==> config.mk <==
export PLATFORM = ihp-sg13g2
export DESIGN_NAME = bit_serial_alu
export DESIGN_NICKNAME = d
export VERILOG_FILES = /design/src/rtl/alu_pkg.sv /design/src/rtl/alu1.sv /design/src/rtl/bit_serial_alu.sv
export SDC_FILE = /design/constraint.sdc
export NUM_CORES = 1
export LEC_CHECK = 0
export BUFFER_PORTS_ARGS = -buffer_cell sg13g2_buf_2
export CORE_ASPECT_RATIO = 2
export CORE_UTILIZATION = 50
export DETAILED_ROUTE_END_ITERATION = 12
export PLACE_DENSITY = 0.77
export SLEW_MARGIN = 20
export SYNTH_ARGS = -nofsm -noshare
export SYNTH_HDL_FRONTEND = slang
export SYNTH_SLANG_ARGS = --single-unit
==> constraint.sdc <==
create_clock -name clk_i -period 0.9 [get_ports clk_i]
set_input_delay 0.045 -clock clk_i [delete_from_list [all_inputs] [get_ports clk_i]]
set_output_delay 0.045 -clock clk_i [all_outputs]
set_load 0.01 [all_outputs]
==> src/rtl/alu_pkg.sv <==
// Shared types for the bit-serial ALU and its one-bit slice.
//   alu_op_e    : operation encoding carried on op_i / into the slice.
//   ser_state_e : sequencer states of bit_serial_alu.
package alu_pkg;

    typedef enum logic [1:0] {
        OP_AND  = 2'b00,
        OP_OR   = 2'b01,
        OP_ADD  = 2'b10,
        OP_ZERO = 2'b11
    } alu_op_e;

    typedef enum logic [1:0] {
        IDLE = 2'd0,
        RUN  = 2'd1,
        DONE = 2'd2
    } ser_state_e;

endpackage

==> src/rtl/alu1.sv <==
// One-bit ALU slice: purely combinational.
// Ports:
//   a, b    : operand bits
//   c_in    : carry-in (used only by OP_ADD)
//   op      : operation select
//   result  : result bit
//   c_out   : carry-out; 0 for every op except OP_ADD
module alu1
    import alu_pkg::*;
(
    input  logic    a,
    input  logic    b,
    input  logic    c_in,
    input  alu_op_e op,
    output logic    result,
    output logic    c_out
);

    always_comb begin
        result = 1'b0;
        c_out  = 1'b0;
        case (op)
            OP_AND: result = a & b;
            OP_OR:  result = a | b;
            OP_ADD: begin
                result = a ^ b ^ c_in;
                c_out  = (a & b) | (c_in & (a ^ b));
            end
            default: begin
                result = 1'b0;
                c_out  = 1'b0;
            end
        endcase
    end

endmodule

==> src/rtl/bit_serial_alu.sv <==
// Bit-serial AND/OR/ADD unit. A WIDTH-bit request is evaluated LSB-first
// through a single alu1 slice over WIDTH cycles.
// Ports:
//   clk_i, rst_ni                 : clock, async active-low reset
//   start_valid_i / start_ready_o : request handshake (ready only in IDLE)
//   op_i, a_i, b_i                : operation and operands, sampled at accept
//   result_o, carry_o             : result word and ADD carry-out
//   done_valid_o / done_ready_i   : result handshake (valid only in DONE)
//   busy_o                        : high while an operation is in flight
module bit_serial_alu
    import alu_pkg::*;
#(
    parameter  int WIDTH = 32,
    localparam int CNT_W = $clog2(WIDTH)
) (
    input  logic             clk_i,
    input  logic             rst_ni,
    input  logic             start_valid_i,
    output logic             start_ready_o,
    input  logic [1:0]       op_i,
    input  logic [WIDTH-1:0] a_i,
    input  logic [WIDTH-1:0] b_i,
    output logic [WIDTH-1:0] result_o,
    output logic             carry_o,
    output logic             done_valid_o,
    input  logic             done_ready_i,
    output logic             busy_o
);

    ser_state_e       state_q;
    alu_op_e          op_q;
    logic [WIDTH-1:0] a_sh;
    logic [WIDTH-1:0] b_sh;
    logic [WIDTH-1:0] result_sh;
    logic             carry_q;
    logic [CNT_W-1:0] cnt_q;

    logic slice_result;
    logic slice_c_out;

    alu1 u_slice (
        .a      (a_sh[0]),
        .b      (b_sh[0]),
        .c_in   (carry_q),
        .op     (op_q),
        .result (slice_result),
        .c_out  (slice_c_out)
    );

    always_ff @(posedge clk_i or negedge rst_ni) begin
        if (!rst_ni) begin
            state_q   <= IDLE;
            op_q      <= OP_AND;
            a_sh      <= '0;
            b_sh      <= '0;
            result_sh <= '0;
            carry_q   <= 1'b0;
            cnt_q     <= '0;
        end else begin
            case (state_q)
                IDLE: begin
                    if (start_valid_i) begin
                        a_sh    <= a_i;
                        b_sh    <= b_i;
                        op_q    <= alu_op_e'(op_i);
                        carry_q <= 1'b0;   // bit 0 adds with no carry-in
                        cnt_q   <= '0;
                        state_q <= RUN;
                    end
                end
                RUN: begin
                    a_sh      <= a_sh >> 1;
                    b_sh      <= b_sh >> 1;
                    // Result bits enter at the MSB so that after WIDTH shifts
                    // bit 0 of the operands lands in bit 0 of the word.
                    result_sh <= {slice_result, result_sh[WIDTH-1:1]};
                    carry_q   <= (op_q == OP_ADD) ? slice_c_out : 1'b0;
                    cnt_q     <= cnt_q + 1'b1;
                    if (cnt_q == CNT_W'(WIDTH - 1))
                        state_q <= DONE;
                end
                DONE: begin
                    if (done_ready_i)
                        state_q <= IDLE;
                end
                default: state_q <= IDLE;
            endcase
        end
    end

    assign start_ready_o = (state_q == IDLE);
    assign done_valid_o  = (state_q == DONE);
    assign busy_o        = (state_q == RUN) || (state_q == DONE);
    assign result_o      = result_sh;
    assign carry_o       = carry_q;

endmodule

==> results.sh, run 1 <==
export IMPL_status="finished with violations"
export IMPL_violations="fanout limit, setup timing"
export IMPL_place_area_sq_um=10740
export IMPL_worst_pin_slew_ns=0.2462
export IMPL_wl_per_cell_um=27.58
export IMPL_grt_pass1_vias=4569
export IMPL_critPathKind="flip-flop to flip-flop"
export IMPL_yosys_most_used_dff="dfrbpq_1"
export IMPL_netlist_top_cells_count="106 x dfrbpq_1, 70 x o21ai_1, 64 x a21oi_1"
export IMPL_drv_cap=0
export IMPL_grt_setup_unrepaired="yes"
export IMPL_cts_htree_levels=4
export IMPL_yosys_top_cells_area="dfrbpq_1 55%, o21ai_1 6.7%, mux2_1 6.5%"
export IMPL_overflow=0
export IMPL_critPathCaptureType="flip-flop"
export IMPL_fmax_ghz=0.9625
export IMPL_min_path_type="primary input to flip-flop"
export IMPL_ir_drop_v=0.01547
export IMPL_grt_max_degree=17
export IMPL_avgSynthCellArea_sq_um=19.64
export IMPL_routed_wl_um=20440
export IMPL_dp_hpwl_um=13660
export IMPL_skew_ns=0.006347
export IMPL_dr_pass1_iters=4
export IMPL_place_gp_congestion=0.5144
export IMPL_yosysSeqAreaShare_pct=54.73
export IMPL_finalSetupViolCount=86
export IMPL_yosysTopAreaCellShare_pct=54.73
export IMPL_fp_dieW_um=132.4
export IMPL_final_cell_area_sq_um=13680
export IMPL_portBuffers=105
export IMPL_root_buffer="buf_8"
export IMPL_critPathLaunchType="flip-flop"
export IMPL_cts_sinks=106
export IMPL_drc_errors=0
export IMPL_clock_latency_ns=0.30
export IMPL_drtIter0Drc=290
export IMPL_p_per_area_nw_per_um2=1438
export IMPL_drt_metal2_wl_um=11820
export IMPL_clockBufferDepth=2
export IMPL_num_antenna_cells=0
export IMPL_cts_buffers=17
export IMPL_cts_tree="built"
export IMPL_syn_nets=553
export IMPL_grt_pass1_wl_um=31530
export IMPL_setup_slack_ns=-0.1390
export IMPL_final_hold_viol_count=0
export IMPL_drv_fanout=1
export IMPL_drive_gt1_share_pct=36.71
export IMPL_ioPinCount=106
export IMPL_syn_instance_count=483
export IMPL_via_per_inst=6.018
export IMPL_relSlewSlack_pct=90.18
export IMPL_place_ws_ns=-0.09501
export IMPL_crit_arrival_ns=1.21
export IMPL_die_area_sq_um=30430
export IMPL_num_rows=51
export IMPL_grt_total_usage_pct=9.410
export IMPL_dr_wl_metal3_um=7765
export IMPL_synth_cell_type_count=25
export IMPL_maxSlewViolCount=0
export IMPL_antenna_found_initial=0
export IMPL_syn_area_sq_um=9487
export IMPL_wl_metal4_um=851
export IMPL_vias=4459
export IMPL_ys_seq_elements=106
export IMPL_finalSetupTns_ns=-7.419
export IMPL_nWellTaps=0
export IMPL_leakagePower_uw=0.4778
export IMPL_timing_final_crit_share_pct=115.4
export IMPL_period_needed_ns=1.039
export IMPL_cp_max_fo=7
export IMPL_syn_to_final_growth_pct=44.18
export IMPL_cts_clk_slew_worst_paths_ns=0.03
export IMPL_fp_coreArea_sq_um=18690
export IMPL_synth_warnings=1
export IMPL_start_util_pct=50.76
export IMPL_die_height_um=229.8
export IMPL_nNetsFinal=807
export IMPL_yosys_area_top_type="dfrbpq_1"
export IMPL_worst_endpoint_required_ns=1.07
export IMPL_antenna_left=0
export IMPL_yosysMostFrequentCell="dfrbpq_1"
-- layout make-up --
| type | count | area [sq um] |
|---|---|---|
| flip-flops and latches | 106 | 5196 |
| fillers | 713 | 5013 |
| repair buffers | 272 | 4157 |
| multi-input cells | 334 | 3511 |
| clock buffers | 17 | 749.3 |
| clock inverters | 6 | 32.66 |
| inverters | 6 | 32.66 |
-- report_power, final --
part	total, uW	internal, uW	switching [uW]
clock network	4080	2680	1390
registers	9830	9000	834
logic	5760	3410	2350
total	19700	15100	4580
-- flip-flops by register name, summed over array words and instances (netlist names) --
name and cells:
carry_o 1, b_sh 32, op_q 2, cnt_q 5, state_q 2, a_sh 32
result_o 32
-- final timing paths --
kind                                   startpoint                       to  slack [ns]  cells after the start
setup / recovery           state_q[0]$_DFFE_PN0P_      a_sh[4]$_DFFE_PN0P_       -0.14                      8
hold / removal                            b_i[29]     b_sh[29]$_DFFE_PN0P_        0.02                      3
setup reg to reg           state_q[0]$_DFFE_PN0P_      a_sh[4]$_DFFE_PN0P_       -0.14                      8
hold reg to reg              a_sh[27]$_DFFE_PN0P_     a_sh[27]$_DFFE_PN0P_        0.28                      2
max in group asynchronous                  rst_ni  result_o[0]$_DFFE_PN0P_        0.39                      4
min in group asynchronous                  rst_ni      b_sh[3]$_DFFE_PN0P_        0.14                      2
-- metrics by stage --
step / std cells / hold slack (ns) / power [uW] / util [%]
global route: 741 / -0.01024 / 20530 / 73.18
CTS: 738 / 0.002362 / 19510 / 72.64
detailed placement: 640 / 0.1950 / 14370 / 57.48
global placement: 639 / 0.1952 / 14120 / 57.45
finish: 741 / 0.01737 / 19670 / 73.18
floorplan: 483 / 0.1263 / 12920 / -
-- repair_timing --
action                                  CTS  global route
endpoints found under the hold margin    66             0
setup buffers                            10             4
endpoints found under the setup margin   87           102
hold buffers                             66             0
pin swaps                                11             3
gates resized for setup                 101            12
-- layout by cell type (no fill, tap or decap), types with 9 or more instances in the layout --
| master | instances |
|---|---|
| dlygate4sd3_1 | 66 |
| nand2_1 | 17 |
| dfrbpq_1 | 104 |
| a21oi_1 | 53 |
| and2_1 | 63 |
| buf_2 | 124 |
| nand2_2 | 53 |
| nor2_1 | 9 |
| inv_1 | 12 |
| a21oi_2 | 11 |
| o21ai_1 | 70 |
| buf_1 | 21 |
| buf_8 | 34 |
| mux2_1 | 34 |
| buf_16 | 36 |
-- worst max-delay path: stages (launching register included) --
cell      delay, ns
dfrbpq_2       0.19
buf_2          0.08
o21ai_1        0.14
buf_2          0.14
buf_16         0.09
buf_1          0.09
buf_8          0.08
nand2_1        0.05
o21ai_1        0.04
-- cells by family (layout without fill, tap and decap cells) --
family                    Yosys count  in the layout  share of synthesized area (%)
AOI/OAI and AO/OA                 144            144                          14.04
xor gates and xnor gates            1              1                         0.1530
buffers and inverters              43            301                          9.907
DFF                               106            106                          54.73
muxes                              34             34                          6.502
and+or+nand+nor                   155            155                          14.67
-- per-layer routing --
| metal | track usage [%] | vias to the layer above | part of all wire (%) |
|---|---|---|---|
| Metal1 | - | 2247 | - |
| Metal2 | 26.89 | 2086 | 58 |
| Metal4 | 0.5150 | 0 | 4.2 |
| Metal5 | 0 | - | 0 |
| Metal3 | 12.24 | 126 | 38 |
Note: power is estimated with default switching activity, not from simulation.
==> run 2, diff against run 1 <==
--- a/config.mk
+++ b/config.mk
@@ -5,11 +5,12 @@
 export SDC_FILE = /design/constraint.sdc
 export NUM_CORES = 1
 export LEC_CHECK = 0
+export ABC_AREA = 1
 export BUFFER_PORTS_ARGS = -buffer_cell sg13g2_buf_2
 export CORE_ASPECT_RATIO = 2
 export CORE_UTILIZATION = 50
 export DETAILED_ROUTE_END_ITERATION = 12
-export PLACE_DENSITY = 0.77
+export PLACE_DENSITY = 0.74
 export SLEW_MARGIN = 20
 export SYNTH_ARGS = -nofsm -noshare
 export SYNTH_HDL_FRONTEND = slang
==> results.sh, run 2 <==
export IMPL_yosys_top_cells_area="dfrbpq_1 56%, a21oi_1 15%, nor2_1 6.7%"
export IMPL_start_util_pct=51.03
export IMPL_grt_pass1_wl_um=29280
export IMPL_max_stage_delay_ns=0.19
export IMPL_p_per_area_nw_per_um2=1846
export IMPL_critPathKind="flip-flop to flip-flop"
export IMPL_clock_latency_ns=0.30
export IMPL_path_common_cell="buf_16"
export IMPL_cts_tree="built"
export IMPL_fin_cells=804
export IMPL_syn_area_sq_um=9212
export IMPL_die_area_sq_um=29730
export IMPL_fmax_ghz=0.9463
export IMPL_drtIter0Drc=324
export IMPL_grt_pass1_vias=4445
export IMPL_whs_ns=0.009619
export IMPL_antenna_found_initial=0
export IMPL_synth_cell_type_count=20
export IMPL_cts_htree_levels=4
export IMPL_grt_setup_unrepaired="yes"
export IMPL_root_buffer="buf_8"
export IMPL_ioPinCount=106
export IMPL_place_gp_congestion=0.5191
export IMPL_violations="fanout limit, setup timing"
export IMPL_status="finished with violations"
export IMPL_syn_nets=635
export IMPL_drive_gt1_share_pct=41.92
export IMPL_worst_pin_slew_ns=0.2207
export IMPL_worst_endpoint_required_ns=1.07
export IMPL_cp_max_fo=8
export IMPL_antenna_left=0
export IMPL_final_hold_viol_count=0
export IMPL_relSlewSlack_pct=91.20
export IMPL_drv_fanout=1
export IMPL_syn_instance_count=565
export IMPL_mostFrequentLayoutCell="buf_2"
export IMPL_yosysSeqAreaShare_pct=56.37
export IMPL_setup_slack_ns=-0.1567
export IMPL_critPathLaunchType="flip-flop"
export IMPL_yosys_area_top_type="dfrbpq_1"
export IMPL_num_antenna_cells=0
export IMPL_fp_dieW_um=131.0
export IMPL_wl_per_cell_um=26.48
export IMPL_timing_final_crit_share_pct=117.4
export IMPL_clockBufferDepth=2
export IMPL_ys_seq_elements=106
export IMPL_worstPathCellList="inv_2 > nand2_2 > buf_8 > buf_8 > buf_16 > inv_16 > buf_16 > buf_16 > nand2b_1 > a21oi_1 > a21oi_1"
export IMPL_dr_wl_metal3_um=7495
export IMPL_skew_ns=0.004730
export IMPL_syn_to_final_growth_pct=49.75
export IMPL_dr_pass1_iters=5
export IMPL_synth_warnings=1
export IMPL_cts_clk_slew_worst_paths_ns=0.03
export IMPL_min_path_type="primary input to flip-flop"
export IMPL_drt_metal2_wl_um=12910
export IMPL_nWellTaps=0
export IMPL_grt_max_degree=17
export IMPL_yosys_most_used_dff="dfrbpq_1"
export IMPL_cp_slowest_cell="dfrbpq_2"
export IMPL_finalSetupViolCount=97
export IMPL_layout_common_cells="140 x buf_2, 104 x dfrbpq_1, 85 x a21oi_2"
export IMPL_dp_cells=728
export IMPL_dp_hpwl_um=14350
export IMPL_vias=4659
export IMPL_power_uw=25460
export IMPL_maxSlewViolCount=0
export IMPL_wl_metal4_um=883
export IMPL_crit_arrival_ns=1.23
export IMPL_fp_coreArea_sq_um=18050
export IMPL_drc_errors=0
export IMPL_num_rows=50
export IMPL_avgSynthCellArea_sq_um=16.30
export IMPL_die_height_um=227.0
export IMPL_overflow=0
export IMPL_yosysMostFrequentCell="a21oi_1"
export IMPL_netlist_top_cells_count="149 x a21oi_1, 106 x dfrbpq_1, 85 x nor2_1"
export IMPL_drv_cap=0
export IMPL_critPathCaptureType="flip-flop"
export IMPL_portBuffers=105
export IMPL_routed_wl_um=21290
export IMPL_nNetsFinal=870
export IMPL_leakagePower_uw=0.4319
export IMPL_cts_buffers=17
export IMPL_yosysTopAreaCellShare_pct=56.37
export IMPL_ir_drop_v=0.03673
export IMPL_cts_sinks=106
export IMPL_via_per_inst=5.795
export IMPL_period_needed_ns=1.057
export IMPL_grt_total_usage_pct=8.849
-- run 2: critical path: cells and delay by family, from the launching register on --
family | cells | cell delay [ns]
buffers and inverters | 7 | 0.47
AOI/OAI and AO/OA | 2 | 0.15
DFF | 1 | 0.19
and+or+nand+nor | 2 | 0.12
-- run 2: logic make-up after synthesis --
logic type / synth area share [%]
AO/OA/AOI/OAI: 16.80
buffers and inverters: 9.770
multiplexers: 0.3939
flip-flops: 56.37
AND/OR/NAND/NOR: 16.66
-- run 2: worst paths after layout --
check	cells past startpoint	slack, ns	start	end
max	11	-0.16	state_q[1]$_DFFE_PN0P_	a_sh[2]$_DFFE_PN0P_
min	4	0.01	a_i[26]	a_sh[26]$_DFFE_PN0P_
max reg2reg	11	-0.16	state_q[1]$_DFFE_PN0P_	a_sh[2]$_DFFE_PN0P_
min reg2reg	2	0.29	b_sh[25]$_DFFE_PN0P_	b_sh[25]$_DFFE_PN0P_
max in group asynchronous	3	0.48	rst_ni	a_sh[28]$_DFFE_PN0P_
min in group asynchronous	2	0.13	rst_ni	b_sh[8]$_DFFE_PN0P_
-- run 2: repair_timing --
| item | in CTS | in global routing |
|---|---|---|
| pin swaps | 0 | 38 |
| setup buffers | 5 | 11 |
| endpoints found under the hold margin | 36 | 1 |
| setup endpoints to repair | 16 | 105 |
| hold buffers | 37 | 1 |
| gates resized for setup | 24 | 199 |
-- run 2: cell type report --
class                           count  area, sq um
Clock inverter                      6        32.66
Clock buffer                       17        749.3
Multi-Input combinational cell    363         3700
Inverter                           60        359.3
Timing Repair Buffer              252         3758
Fill cell                         668         4258
Sequential cell                   106         5196
-- run 2: where the power goes --
part           internal (uW)  switching [uW]
clock                   2680            1360
sequential              9740             765
combinational           5890            5020
total                  18300            7150
-- run 2: metrics by stage --
step | util (%) | TNS (ns) | worst slack (ns) | area (sq um)
floorplan | - | 0 | 0.07409 | 9212
global placement | 59.08 | -0.0001248 | -0.0001248 | 10670
detailed placement | 59.08 | -0.1035 | -0.01283 | 10670
CTS | 67.84 | -4.853 | -0.1231 | 12250
global route | 76.41 | -11.64 | -0.2106 | 13790
finish | 76.41 | -7.544 | -0.1567 | 13790
-- run 2: routing by layer --
layer	global-route usage, %	share of wire [%]
Metal5	0	0.023
Metal3	11.25	35
Metal2	25.97	61
Metal4	0.2394	4.1
==> run 3, diff against run 2 <==
--- a/config.mk
+++ b/config.mk
@@ -5,12 +5,11 @@
 export SDC_FILE = /design/constraint.sdc
 export NUM_CORES = 1
 export LEC_CHECK = 0
-export ABC_AREA = 1
 export BUFFER_PORTS_ARGS = -buffer_cell sg13g2_buf_2
 export CORE_ASPECT_RATIO = 2
 export CORE_UTILIZATION = 50
 export DETAILED_ROUTE_END_ITERATION = 12
-export PLACE_DENSITY = 0.74
+export PLACE_DENSITY = 0.73
 export SLEW_MARGIN = 20
 export SYNTH_ARGS = -nofsm -noshare
 export SYNTH_HDL_FRONTEND = slang
==> results.sh, run 3 (synthesized netlist as in run 1, its figures left out) <==
export IMPL_status="finished with violations"
export IMPL_violations="fanout limit, setup timing"
export IMPL_overflow=0
export IMPL_clockBufferDepth=2
export IMPL_via_per_inst=5.933
export IMPL_max_stage_delay_ns=0.20
export IMPL_path_depth=6
export IMPL_switching_share_pct=23.30
export IMPL_min_path_type="primary input to asynchronous set/reset pin"
export IMPL_cp_max_fo=3
export IMPL_crit_arrival_ns=0.94
export IMPL_power_uw=20570
export IMPL_skew_ns=0.009289
export IMPL_die_height_um=229.8
export IMPL_ioPinCount=106
export IMPL_leakagePower_uw=0.4562
export IMPL_cts_tree="built"
export IMPL_cp_top_family="buffers and inverters"
export IMPL_p_per_area_nw_per_um2=1441
export IMPL_maxSlewViolCount=0
export IMPL_dr_wl_metal3_um=7935
export IMPL_place_area_sq_um=10770
export IMPL_mostFrequentLayoutCell="buf_2"
export IMPL_pwr_share_clk_pct=19.6
export IMPL_drv_fanout=1
export IMPL_p_sw_uw=4792
export IMPL_antenna_found_initial=0
export IMPL_grt_pass1_wl_um=32180
export IMPL_timing_final_crit_share_pct=109.9
export IMPL_fp_dieW_um=132.4
export IMPL_critPathKind="flip-flop to primary output"
export IMPL_whs_ns=0.06122
export IMPL_nWellTaps=0
export IMPL_final_hold_viol_count=0
export IMPL_vias=4527
export IMPL_start_util_pct=50.76
export IMPL_p_comb_share_pct=32.7
export IMPL_grt_pass1_vias=4723
export IMPL_setup_slack_ns=-0.08911
export IMPL_dr_pass1_iters=4
export IMPL_layout_common_cells="119 x buf_2, 104 x dfrbpq_1, 70 x o21ai_1"
export IMPL_ir_drop_v=0.01592
export IMPL_drive_gt1_share_pct=39.97
export IMPL_internal_power_uw=15780
export IMPL_syn_to_final_growth_pct=50.51
export IMPL_worstPathCellList="buf_8 > nand2b_2 > buf_8 > buf_16 > nand2_2 > buf_8"
export IMPL_wl_metal4_um=970
export IMPL_final_cell_area_sq_um=14280
export IMPL_reg2reg_from="state_q[1]$_DFFE_PN0P_"
export IMPL_wl_per_cell_um=27.40
export IMPL_cts_clk_slew_worst_paths_ns=0.03
export IMPL_num_antenna_cells=0
export IMPL_finalSetupViolCount=88
export IMPL_grt_max_degree=17
export IMPL_routed_wl_um=20910
export IMPL_cts_htree_levels=4
export IMPL_grt_setup_unrepaired="yes"
export IMPL_drtIter0Drc=221
export IMPL_drt_metal2_wl_um=12000
export IMPL_cp_slowest_cell="dfrbpq_2"
export IMPL_reg2reg_to="a_sh[24]$_DFFE_PN0P_"
export IMPL_path_buf_inv=4
export IMPL_place_ws_ns=-0.2036
export IMPL_grt_total_usage_pct=9.484
export IMPL_endpoint="busy_o"
export IMPL_drc_errors=0
export IMPL_root_buffer="buf_8"
export IMPL_nNetsFinal=829
export IMPL_drv_cap=0
export IMPL_p_seq_share_pct=47.8
export IMPL_die_area_sq_um=30430
export IMPL_worst_endpoint_required_ns=0.85
export IMPL_antenna_left=0
export IMPL_critPathLaunchType="flip-flop"
export IMPL_timing_reg2reg_setup_slack_ns=-0.08
export IMPL_r2r_cells=7
export IMPL_place_gp_congestion=0.5118
export IMPL_period_needed_ns=0.9891
export IMPL_critPathLaunch="state_q[0]$_DFFE_PN0P_"
export IMPL_worst_pin_slew_ns=0.2319
export IMPL_clock_latency_ns=0.30
export IMPL_relSlewSlack_pct=90.75
export IMPL_dp_hpwl_um=13880
export IMPL_finalSetupTns_ns=-3.455
export IMPL_fmax_ghz=1.011
export IMPL_cts_buffers=17
export IMPL_portBuffers=105
export IMPL_path_common_cell="buf_8"
export IMPL_num_rows=51
export IMPL_critPathCaptureType="primary output"
export IMPL_fp_coreArea_sq_um=18690
export IMPL_cts_sinks=106
## run 3: worst min path at each step
stage | to | slack [ns] | depth (start not counted)
finish | a_sh[27]$_DFFE_PN0P_ | 0.06 | 2
global route | a_sh[27]$_DFFE_PN0P_ | 0.05 | 2
CTS | a_sh[27]$_DFFE_PN0P_ | 0.05 | 2
detailed placement | state_q[1]$_DFFE_PN0P_ | 0.20 | 2
global placement | state_q[1]$_DFFE_PN0P_ | 0.21 | 2
floorplan | state_q[1]$_DFFE_PN0P_ | 0.13 | 1
## run 3: worst reg2reg max path: cells and delay by family (launching register included)
family          cells  stage delay [ns]
compound gates      2             0.13
buf+inv             3             0.29
flops               1             0.20
simple gates        2             0.22
## run 3: through the flow
step	utilization [%]	std cells
final	76.39	763
after global routing	76.39	763
after CTS	72.75	756
after detailed placement	57.62	645
after global placement	57.39	639
after floorplan	-	483
## run 3: power groups by stage
stage / Combinational, uW / Sequential, uW / Clock, uW
after floorplan: 3210 / 9710 / 0
after global placement: 4360 / 9770 / 0
after detailed placement: 4560 / 9840 / 0
after CTS: 5820 / 9800 / 4090
after global routing: 7190 / 9980 / 4250
final: 6720 / 9820 / 4030
## run 3: area by class of cell
| cell class | instances | area [sq um] |
|---|---|---|
| clock inverters | 6 | 32.66 |
| repair buffers | 294 | 4554 |
| fillers | 669 | 4413 |
| flip-flops and latches | 106 | 5196 |
| clock buffers | 17 | 749.3 |
| inverters | 6 | 32.66 |
| multi-input cells | 334 | 3714 |
## run 3: timing repair
action / CTS / global route
pin swaps: 11 / 30
gates resized for setup: 93 / 71
setup buffers: 21 / 8
hold endpoints to repair: 67 / 0
setup endpoints to repair: 79 / 95
hold buffers: 67 / 0
## run 3: metal layers
layer,vias up,global-route usage [%],part of all wire [%]
Metal5,-,0,0.0048
Metal4,2,0.5150,4.6
Metal1,2295,-,-
Metal2,2084,26.95,57
Metal3,146,12.45,38
